<file path="config.mk">
export PLATFORM = ihp-sg13g2
export DESIGN_NAME = project_seqfetch_v1
export DESIGN_NICKNAME = d
export VERILOG_FILES = /design/src/rtl/project_seqfetch_v1.sv
export SDC_FILE = /design/constraint.sdc
export NUM_CORES = 1
export LEC_CHECK = 0
export BUFFER_PORTS_ARGS = -buffer_cell sg13g2_buf_1
export CORE_MARGIN = 20
export CORE_UTILIZATION = 54
export DETAILED_ROUTE_END_ITERATION = 8
export PLACE_DENSITY = 0.77
export SLEW_MARGIN = 20
export SYNTH_ARGS = -nofsm -noshare
export SYNTH_HDL_FRONTEND = slang
export SYNTH_SLANG_ARGS = --single-unit
export TNS_END_PERCENT = 30
</file>
<file path="constraint.sdc">
create_clock -name clk -period 3.6 [get_ports clk]
set_clock_uncertainty 0.1 [all_clocks]
set_input_delay 0.54 -clock clk [delete_from_list [all_inputs] [get_ports clk]]
set_output_delay 0.54 -clock clk [all_outputs]
set_load 0.05 [all_outputs]
</file>
<file path="src/rtl/project_seqfetch_v1.sv">
// project_seqfetch_v1 -- memory-fetch stage feeding the Blastn sequence reader.
// Latency: first read request 1 cycle after the command; a chunk completed by a
//          response accepted in cycle t is offered in cycle t+2.
// Backpressure: requests limited to p_max_outstanding credits (in flight + queued);
//          ostream stalls hold the packer and, through credits, the request side.
//
// Ports:
//   clk, reset (async, active-low)
//   istream_msg/val/rdy          : command {N[63:32], byte base[31:0]}
//   ostream_msg/val/rdy          : 128-bit chunk, word i in bits [32i+31:32i]
//   mem_reqstream_msg/val/rdy    : 4-byte read requests
//   mem_respstream_msg/val/rdy   : read responses (in request order)
//   done_val                     : one-cycle command-complete pulse
//   stall_count                  : ostream back-pressure cycles
// Optional feature macro: PROJECT_SEQFETCH_STALLCNT_EN (saturating stall counter);
// when undefined stall_count is tied to zero.

package project_seqfetch_v1_pkg;
  localparam logic [2:0] MEM_TYPE_READ = 3'd0;

  typedef struct packed {
    logic [2:0]  type_;
    logic [7:0]  opaque;
    logic [31:0] addr;
    logic [1:0]  len;
    logic [31:0] data;
  } mem_req_4B_t;

  typedef struct packed {
    logic [2:0]  type_;
    logic [7:0]  opaque;
    logic [1:0]  test;
    logic [1:0]  len;
    logic [31:0] data;
  } mem_resp_4B_t;
endpackage

// Generic synchronous FIFO (power-of-two depth), registered storage, no bypass.
// Latency: a pushed word is visible at the head the cycle after the push.
// Backpressure: none internally; the caller guarantees no push when full.
module project_seqfetch_v1_fifo #(
  parameter int unsigned WIDTH = 32,
  parameter int unsigned DEPTH = 4
) (
  input  logic             clk_i,
  input  logic             arst_ni,
  input  logic             push_i,
  input  logic [WIDTH-1:0] push_dat_i,
  input  logic             pop_i,
  output logic [WIDTH-1:0] head_dat_o,
  output logic             empty_o
);
  localparam int unsigned AW = (DEPTH > 1) ? $clog2(DEPTH) : 1;

  logic [WIDTH-1:0] mem_q [DEPTH];
  logic [AW-1:0]    wr_ptr_q;
  logic [AW-1:0]    rd_ptr_q;
  logic [AW:0]      cnt_q;

  always_ff @(posedge clk_i or negedge arst_ni) begin
    if (!arst_ni) begin
      wr_ptr_q <= '0;
      rd_ptr_q <= '0;
      cnt_q    <= '0;
    end else begin
      if (push_i) wr_ptr_q <= wr_ptr_q + AW'(1);
      if (pop_i)  rd_ptr_q <= rd_ptr_q + AW'(1);
      case ({push_i, pop_i})
        2'b10:   cnt_q <= cnt_q + (AW+1)'(1);
        2'b01:   cnt_q <= cnt_q - (AW+1)'(1);
        default: cnt_q <= cnt_q;
      endcase
    end
  end

  // Storage is not reset: the count alone decides what is valid.
  always_ff @(posedge clk_i) begin
    if (push_i) mem_q[wr_ptr_q] <= push_dat_i;
  end

  assign head_dat_o = mem_q[rd_ptr_q];
  assign empty_o    = (cnt_q == '0);
endmodule

module project_seqfetch_v1
  import project_seqfetch_v1_pkg::*;
#(
  parameter int unsigned p_max_outstanding = 4
) (
  input  logic         clk,
  input  logic         reset,
  input  logic [63:0]  istream_msg,
  input  logic         istream_val,
  output logic         istream_rdy,
  output logic [127:0] ostream_msg,
  output logic         ostream_val,
  input  logic         ostream_rdy,
  output mem_req_4B_t  mem_reqstream_msg,
  output logic         mem_reqstream_val,
  input  logic         mem_reqstream_rdy,
  input  mem_resp_4B_t mem_respstream_msg,
  input  logic         mem_respstream_val,
  output logic         mem_respstream_rdy,
  output logic         done_val,
  output logic [31:0]  stall_count
);
  typedef enum logic [1:0] {IDLE = 2'd0, RUN = 2'd1, LAST = 2'd2} state_e;

  state_e       state_q, state_d;
  logic [31:0]  base_q, base_d;
  logic [31:0]  n_q, n_d;
  logic [7:0]   cmd_id_q, cmd_id_d;
  logic [31:0]  issued_q, issued_d;
  logic [31:0]  popped_q, popped_d;
  logic [127:0] pk_dat_q, pk_dat_d;
  logic         ostream_val_q, ostream_val_d;
  logic         istream_rdy_q, istream_rdy_d;
  logic         resp_rdy_q;
  logic         done_q, done_d;

  logic         cmd_hs, req_can, req_hs, resp_hs, push, pop, ost_hs;
  logic         q_empty;
  logic [31:0]  q_head;
  mem_req_4B_t  req_msg;
  logic         resp_fields_unused;

  assign cmd_hs  = istream_val && istream_rdy_q;
  // Credits cover both requests in flight and words waiting in the queue,
  // so the queue (depth p_max_outstanding) can never overflow.
  assign req_can = (state_q == RUN) && (issued_q != n_q) &&
                   ((issued_q - popped_q) < p_max_outstanding);
  assign req_hs  = req_can && mem_reqstream_rdy;
  assign resp_hs = mem_respstream_val && resp_rdy_q;
  // Stale responses (aborted command or arriving in IDLE) are swallowed here.
  assign push    = resp_hs && (state_q != IDLE) && (mem_respstream_msg.opaque == cmd_id_q);
  // No pop while a chunk is offered: the clearing handshake and the next pop
  // are always in separate cycles.
  assign pop     = (state_q == RUN) && !q_empty && !ostream_val_q && (popped_q != n_q);
  assign ost_hs  = ostream_val_q && ostream_rdy;

  assign resp_fields_unused = ^{mem_respstream_msg.type_, mem_respstream_msg.test,
                                mem_respstream_msg.len};

  project_seqfetch_v1_fifo #(
    .WIDTH (32),
    .DEPTH (p_max_outstanding)
  ) u_resp_q (
    .clk_i      (clk),
    .arst_ni    (reset),
    .push_i     (push),
    .push_dat_i (mem_respstream_msg.data),
    .pop_i      (pop),
    .head_dat_o (q_head),
    .empty_o    (q_empty)
  );

  // Request message is forced to zero whenever it is not valid; while stalled
  // it is a function of state that only changes on its own handshake.
  always_comb begin
    req_msg = '0;
    if (req_can) begin
      req_msg.type_  = MEM_TYPE_READ;
      req_msg.opaque = cmd_id_q;
      req_msg.addr   = base_q + {issued_q[29:0], 2'b00};
    end
  end

  always_comb begin
    state_d       = state_q;
    base_d        = base_q;
    n_d           = n_q;
    cmd_id_d      = cmd_id_q;
    issued_d      = issued_q;
    popped_d      = popped_q;
    pk_dat_d      = pk_dat_q;
    ostream_val_d = ostream_val_q;
    done_d        = 1'b0;

    // Clearing to zero makes unused slots of a final partial chunk read as 0.
    if (ost_hs) begin
      ostream_val_d = 1'b0;
      pk_dat_d      = '0;
    end

    case (state_q)
      IDLE: begin
        if (cmd_hs) begin
          base_d   = istream_msg[31:0];
          n_d      = istream_msg[63:32];
          cmd_id_d = cmd_id_q + 8'd1;
          issued_d = '0;
          popped_d = '0;
          if (istream_msg[63:32] == 32'd0) done_d  = 1'b1;
          else                             state_d = RUN;
        end
      end
      RUN: begin
        if (req_hs) issued_d = issued_q + 32'd1;
        if (pop) begin
          popped_d = popped_q + 32'd1;
          pk_dat_d[{popped_q[1:0], 5'd0} +: 32] = q_head;
          if ((popped_q[1:0] == 2'd3) || (popped_d == n_q)) ostream_val_d = 1'b1;
          if (popped_d == n_q) state_d = LAST;
        end
      end
      LAST: begin
        if (ost_hs) begin
          done_d  = 1'b1;
          state_d = IDLE;
        end
      end
      default: state_d = IDLE;
    endcase

    istream_rdy_d = (state_d == IDLE);
  end

  always_ff @(posedge clk or negedge reset) begin
    if (!reset) begin
      state_q       <= IDLE;
      base_q        <= '0;
      n_q           <= '0;
      cmd_id_q      <= '0;
      issued_q      <= '0;
      popped_q      <= '0;
      pk_dat_q      <= '0;
      ostream_val_q <= 1'b0;
      istream_rdy_q <= 1'b0;
      resp_rdy_q    <= 1'b0;
      done_q        <= 1'b0;
    end else begin
      state_q       <= state_d;
      base_q        <= base_d;
      n_q           <= n_d;
      cmd_id_q      <= cmd_id_d;
      issued_q      <= issued_d;
      popped_q      <= popped_d;
      pk_dat_q      <= pk_dat_d;
      ostream_val_q <= ostream_val_d;
      istream_rdy_q <= istream_rdy_d;
      resp_rdy_q    <= 1'b1;
      done_q        <= done_d;
    end
  end

`ifdef PROJECT_SEQFETCH_STALLCNT_EN
  logic [31:0] stall_q, stall_d;

  always_comb begin
    stall_d = stall_q;
    if (ostream_val_q && !ostream_rdy && (stall_q != 32'hFFFF_FFFF)) stall_d = stall_q + 32'd1;
  end

  always_ff @(posedge clk or negedge reset) begin
    if (!reset) stall_q <= '0;
    else        stall_q <= stall_d;
  end

  assign stall_count = stall_q;
`else
  assign stall_count = '0;
`endif

  assign istream_rdy        = istream_rdy_q;
  assign ostream_msg        = pk_dat_q;
  assign ostream_val        = ostream_val_q;
  assign mem_reqstream_msg  = req_msg;
  assign mem_reqstream_val  = req_can;
  assign mem_respstream_rdy = resp_rdy_q;
  assign done_val           = done_q;
endmodule

</file>
==> qor.yml, run 1 <==
synthXorXnorAreaFrac_pct: 5.97
arrival_ns: 2.94
dp_cells: 3172
grt_first_pass_wirelength_mm: 154
grt.busiest_layer: "Metal2"
n_antenna_cell: 0
required_ns: 2.96
clk_pin_slew_ns: 0.02
synthMuxAreaShare_pct: 9.11
drtAntennaViolNets: 0
min_period_ns: 3.58
syn2layout_area_growth_pct: 14.0
num_vias: 21854
grt_usage_pct: 12.0
worst_pin_slew_ns: 0.724
drt_iter0_drc: 1659
p_leak_nw: 2260
drv_fanout: 0
irDropWorstVdd_mv: 7.72
synth_seq_cells: 405
synth_area_sq_um: 45000
io_pins: 359
synthDistinctLibCells: 44
status: "finished, final reports clean"
wl_per_cell_microns: 31.4
finalSetupViolCount: 0
finalHoldViolCount: 0
rsz0062_at_grt: "true"
metal2_usage_pct: 29.0
grt_pass1_vias: 21130
use_metal4_pct: 0.592
postLayoutCellArea_sq_um: 51300
end_kind: "primary output"
syn_area_per_cell_sq_um: 16.0
drv_cap: 0
final.period_utilization_pct: 99.4
drive_gt1_share_pct: 6.59
final_nets: 3407
gp_congestion: 0.573
tns_ns: 0
drc: 0
place.detailed.hpwl_mm: 82.9
ys_seq_area_share_pct: 44.1
die_area_sq_um: 108000
clk_path_buf_depth: 3
layout.cells.non_filler: 3294
crit_fanout: 7
htree_num_levels: 3
die_x_microns: 329
wl_metal4_mm: 6.68
clk_latency_ns: 0.29
fin_util_pct: 62.8
synth_flop_cell: "dfrbpq_1"
synthSimpleGateAreaFrac_pct: 22.5
cp-start-kind: "flip-flop"
initial_core_util_pct: 55.0
dieHeight_microns: 329
totalWireLength_mm: 104
row_count: 75
viasPerCell: 6.63
tap_cells: 0
core_area_sq_um: 81800
hold_buffers: 0
cts_made_buffers: 60
antenna_found_initial: 0
placed_cell_area_sq_um: 47700
hold_path.class: "reg -> reg"
wl_metal3_mm: 46.5
max_freq_mhz: 279
tritoncts: "built"
port_buffers: 282
synth_compound_area_share_pct: 9.05
p_per_area_nw_per_um2: 335
clock-sinks: 405
drt_first_pass_iters: 5
cts-root-buf: "buf_16"
grt_overflow: 0
finalMaxSlewViolations: 0
slew_headroom_pct: 71.1
syn-instance-count: 2819
metal3_usage_pct: 19.5
synth_warnings: 1
wl_metal2_mm: 50.4
grt_max_degree: 9
synth_comb_area_leader: "simple AND/OR/NAND/NOR gates"
crit_type: "reg -> out"
stage by stage:
step / total power, mW / hold WS [ns] / worst slack, ns
3_3_place_gp: 12.9 / 0.170 / 0.166
3_5_place_dp: 13.1 / 0.179 / 0.0957
2_1_floorplan: 11.8 / 0.160 / 0.398
6_report: 17.2 / 0.187 / 0.0218
4_1_cts: 17.1 / 0.186 / 0.00103
5_1_grt: 17.8 / 0.196 / -0.140
placed cells by master (no fill, tap or decap), types with 16 or more instances in the layout:
master and n:
buf_8 44, buf_1 573, nand4_1 44, a21o_1 28, nor2_1 115, buf_2 20, mux2_1 226, buf_16 68
or3_1 38, a21oi_1 60, and3_1 16, nand2_1 188, nand2b_1 77, and2_1 47, nand3b_1 41, or2_1 22
dfrbpq_1 392, o21ai_1 259, nor2b_1 33, nor4_1 59, nand3_1 290, xnor2_1 133, nor2_2 24, inv_1 65
tielo 69, a221oi_1 35, tiehi 129, nor3_1 44, xor2_1 52
state kept, by name, summed over array words and instances (netlist names), 2 cells and up:
name               cells
n_q                   32
u_resp_q.cnt_q         3
popped_q              32
u_resp_q.wr_ptr_q      2
ostream_msg          128
cmd_id_q               8
base_q                32
u_resp_q.rd_ptr_q      2
state_q                2
issued_q              32
u_resp_q.mem_q       128
worst max-delay path, cell delays in order (launching register included):
cell and delay, ns:
dfrbpq_2 0.19, nand2b_2 0.11, a221oi_1 0.20, buf_1 0.12, a21oi_2 0.06, o21ai_1 0.24, nand3_1 0.16, a22oi_1 0.11
nand4_1 0.15, nor4_2 0.20, and4_1 0.18, and4_1 0.14, nand4_1 0.13, or2_1 0.19, buf_8 0.12, buf_1 0.09
buf_1 0.08, nor2_2 0.07, buf_8 0.10
logic make-up after synthesis:
family | count (synthesis)
compound gates | 410
flops | 405
other cells | 2
xor+xnor | 185
buf+inv | 504
mux | 226
simple gates | 1087
cell usage after synthesis (13+ instances only):
library cell	count	area [sq um]
a21o_1	29	368
a21oi_1	66	599
a221oi_1	35	508
a22oi_1	15	163
and2_1	48	435
and3_1	16	203
and4_1	13	189
buf_1	338	2450
buf_2	42	381
buf_4	31	450
buf_8	18	425
dfrbpq_1	405	19800
inv_1	69	376
mux2_1	226	4100
nand2_1	188	1360
nand2b_1	78	708
nand3_1	290	2630
nand3b_1	41	521
nand4_1	44	479
nor2_1	119	864
nor2_2	20	218
nor2b_1	36	327
nor3_1	44	399
nor4_1	61	664
o21ai_1	259	2350
or2_1	23	209
or3_1	39	495
or4_1	15	218
xnor2_1	133	1930
xor2_1	52	755
worst paths after layout:
path                                           start                        end  slack (ns)  cells after the start
setup / recovery             issued_q[0]$_DFFE_PN0P_      mem_reqstream_msg[57]        0.02                     18
hold / removal             ostream_msg[71]$_DFF_PN0_  ostream_msg[71]$_DFF_PN0_        0.19                      2
setup reg to reg             issued_q[0]$_DFFE_PN0P_    issued_q[1]$_DFFE_PN0P_        0.20                     25
hold reg to reg            ostream_msg[71]$_DFF_PN0_  ostream_msg[71]$_DFF_PN0_        0.19                      2
max in group asynchronous                      reset      base_q[7]$_DFFE_PN0P_        1.98                      5
min in group asynchronous                      reset   popped_q[24]$_DFFE_PN0P_        0.51                      1
timing repair:
item	CTS	global route
resized for setup	29	27
endpoints found under the setup margin	41	46
pin swaps	26	39
setup buffers	36	26
routing by layer:
layer,up-vias,share of wire (%)
Metal1,10633,-
Metal5,-,0.047
Metal3,1084,45
Metal2,10119,49
Metal4,18,6.5
final cells by class:
| cell class | instances | area (sq um) |
|---|---|---|
| flip-flops and latches | 405 | 19900 |
| tie cells | 198 | 1440 |
| fillers | 3983 | 30500 |
| inverters | 74 | 434 |
| repair buffers | 643 | 5550 |
| clock buffers | 66 | 2970 |
| multi-input cells | 1908 | 21100 |
power by group:
group | total, mW | switching (mW) | internal, mW
registers | 8.26 | 0.703 | 7.55
logic | 4.97 | 3.33 | 1.64
clock network | 3.97 | 1.33 | 2.64
total | 17.2 | 5.36 | 11.8
Power figures use the tool's default switching activity.
==> run 2: changes to the inputs <==
Settings changed: BUFFER_PORTS_ARGS -buffer_cell sg13g2_buf_1 to -buffer_cell sg13g2_buf_2, CTS_BUF_LIST set to sg13g2_buf_4 sg13g2_buf_8.
==> run 2 against run 1 <==
Compared with the run above: wire length rose by 0.13%; largest power group unchanged; final cell count fell by 0.15%; critical endpoint is now mem_reqstream_msg[45]; register-to-register slack improved by 0.22 ns; utilization fell by 1.8 points; the run now ends with negative setup slack unresolved; final area fell by 2.8%; flip-flop and latch count did not move; global-route usage barely moved; count of clock-buffer cells in the layout fell by 1; hold slack improved by 0.0015 ns; power fell by 7.9%.
==> qor.yml, run 2 (synthesized netlist as in run 1, its figures left out) <==
drc: 0  # unchanged
viasPerCell: 6.65  # was 6.63
tritoncts: "built"  # unchanged
crit_type: "reg -> out"  # unchanged
rsz0062_at_grt: "true"  # unchanged
final_nets: 3400  # was 3,407
hold_path.class: "reg -> reg"  # unchanged
multiInputGateArea_sq_um: 21000  # was 21,100 sq um
rr_worst_depth: 14  # was 25
die_area_sq_um: 108000  # unchanged
p_leak_nw: 2310  # was 2260 nW
num_vias: 21873  # was 21,854
finalHoldViolCount: 0  # unchanged
wl_per_cell_microns: 31.5  # was 31.4 microns
fin_util_pct: 61.0  # was 62.8%
core_area_sq_um: 81800  # unchanged
timing.hold.ws_ns: 0.188  # was 0.187 ns
clk_latency_ns: 0.33  # was 0.29 ns
crit_start: "issued_q[1]$_DFFE_PN0P_"  # was issued_q[0]$_DFFE_PN0P_
die_x_microns: 329  # unchanged
setup_ws_ns: -0.0295  # was 0.0218 ns
tap_cells: 0  # unchanged
hold_depth: 2  # unchanged
r2r_setup_slack_ns: 0.42  # was 0.20 ns
tns_ns: -0.0727  # was 0 ns
worst_r2r_endpoint: "issued_q[27]$_DFFE_PN0P_"  # was issued_q[1]$_DFFE_PN0P_
fillers: 4141  # was 3,983
cts-root-buf: "buf_8"  # was buf_16
worstReg2RegStart: "issued_q[1]$_DFFE_PN0P_"  # was issued_q[0]$_DFFE_PN0P_
arrival_ns: 2.99  # was 2.94 ns
clk_path_buf_depth: 3  # unchanged
syn2layout_area_growth_pct: 10.8  # was 14.0%
crit_end: "mem_reqstream_msg[45]"  # was mem_reqstream_msg[57]
violations: "negative setup slack"
cts_made_buffers: 60  # unchanged
clock-sinks: 405  # unchanged
wl_metal4_mm: 6.43  # was 6.68 mm
finalSetupViolCount: 6  # was 0
drt_iter0_drc: 1585  # was 1,659
drv_cap: 0  # unchanged
place_ws_ns: -0.0188  # was 0.0957 ns
end_kind: "primary output"  # unchanged
grt_max_degree: 9  # unchanged
htree_num_levels: 3  # unchanged
final_cell_mix: "dfrbpq_1 (387), buf_1 (329), nand3_1 (290), buf_2 (272), o21ai_1 (259)"  # was buf_1 (573), dfrbpq_1 (392), nand3_1 (290), o21ai_1 (259), mux2_1 (226)
p_per_area_nw_per_um2: 318  # was 335 nW/um^2
irDropWorstVdd_mv: 8.11  # was 7.72 mV
cp-start-kind: "flip-flop"  # unchanged
place.detailed.hpwl_mm: 83.4  # was 82.9 mm
n_antenna_cell: 0  # unchanged
grt_pass1_vias: 21273  # was 21,130
hold_buffers: 0  # unchanged
total_power_mw: 15.8  # was 17.2 mW
crit_fanout: 7  # unchanged
drtAntennaViolNets: 0  # unchanged
slew_headroom_pct: 73.5  # was 71.1%
grt_usage_pct: 12.0  # about the same
max_freq_mhz: 276  # was 279 MHz
required_ns: 2.96  # about the same
layout_commonest_cell: "dfrbpq_1"  # was buf_1
antenna_found_initial: 0  # unchanged
min_period_ns: 3.63  # was 3.58 ns
worst_pin_slew_ns: 0.665  # was 0.724 ns
grt_first_pass_wirelength_mm: 153  # was 154 mm
gp_congestion: 0.583  # was 0.573
finalMaxSlewViolations: 0  # unchanged
wl_metal2_mm: 50.3  # was 50.4 mm
drive_gt1_share_pct: 13.7  # was 6.59%
row_count: 75  # unchanged
wl_metal3_mm: 46.8  # was 46.5 mm
clk_pin_slew_ns: 0.03  # was 0.02 ns
final.period_utilization_pct: 101  # was 99.4%
totalWireLength_mm: 104  # about the same
io_pins: 359  # unchanged
port_buffers: 282  # unchanged
grt_overflow: 0  # unchanged
drv_fanout: 0  # unchanged
dieHeight_microns: 329  # unchanged
drt_first_pass_iters: 5  # unchanged
regArea_sq_um: 19900  # about the same
initial_core_util_pct: 55.0  # unchanged
status: "finished, violations left"  # was finished, final reports clean
[run 2: stage by stage]
step	instance area (sq um)	instances
after floorplan	46400	3015
after global placement	47500	3178
after detailed placement	47500	3178
after CTS	49400	3273
after global routing	49900	3289
final	49900	3289
[run 2: critical path: stages (launching register included)]
cell	delay [ns]
dfrbpq_1	0.24
buf_1	0.19
nand2_1	0.12
a21o_1	0.16
mux2_1	0.12
mux2_1	0.15
nor4_1	0.15
nand4_1	0.15
nor4_2	0.20
and4_1	0.19
and4_1	0.16
nand4_1	0.12
or2_2	0.27
inv_8	0.08
buf_2	0.12
and2_1	0.10
buf_4	0.13
[run 2: cell type report]
cell class | instances | share of cell area, %
repair buffers | 636 | 11.1
multi-input cells | 1908 | 42.2
clock inverters | 3 | 0.0327
clock buffers | 65 | 3.07
tie cells | 198 | 2.88
inverters | 74 | 0.869
flip-flops and latches | 405 | 39.8
[run 2: repair_timing]
action | in CTS | in global routing
resized for setup | 39 | 59
setup endpoints to repair | 41 | 41
pin swaps | 24 | 33
setup buffers | 27 | 17
[run 2: report_power, final]
group          total (mW)  switching (mW)  internal, mW
Combinational        5.14            3.36          1.78
Sequential           8.24           0.703          7.54
Clock                2.47            1.13          1.33
Total                15.8            5.20          10.6
[run 2: worst min path at each step]
stage | from | endpoint | slack, ns
after floorplan | u_resp_q.cnt_q[2]$_DFFE_PN0P_ | u_resp_q.cnt_q[2]$_DFFE_PN0P_ | 0.16
after global placement | u_resp_q.cnt_q[2]$_DFFE_PN0P_ | u_resp_q.cnt_q[2]$_DFFE_PN0P_ | 0.17
after detailed placement | ostream_msg[13]$_DFF_PN0_ | ostream_msg[13]$_DFF_PN0_ | 0.18
after CTS | ostream_msg[69]$_DFF_PN0_ | ostream_msg[69]$_DFF_PN0_ | 0.19
after global routing | ostream_msg[59]$_DFF_PN0_ | ostream_msg[59]$_DFF_PN0_ | 0.21
final | ostream_msg[13]$_DFF_PN0_ | ostream_msg[13]$_DFF_PN0_ | 0.19
[run 2: per-layer routing]
layer / track usage (%) / share of wire [%] / vias up
Metal1: - / - / 10613
Metal2: 28.6 / 48 / 10179
Metal3: 19.7 / 45 / 1058
Metal5: 0 / 0.16 / -
Metal4: 0.671 / 6.2 / 23
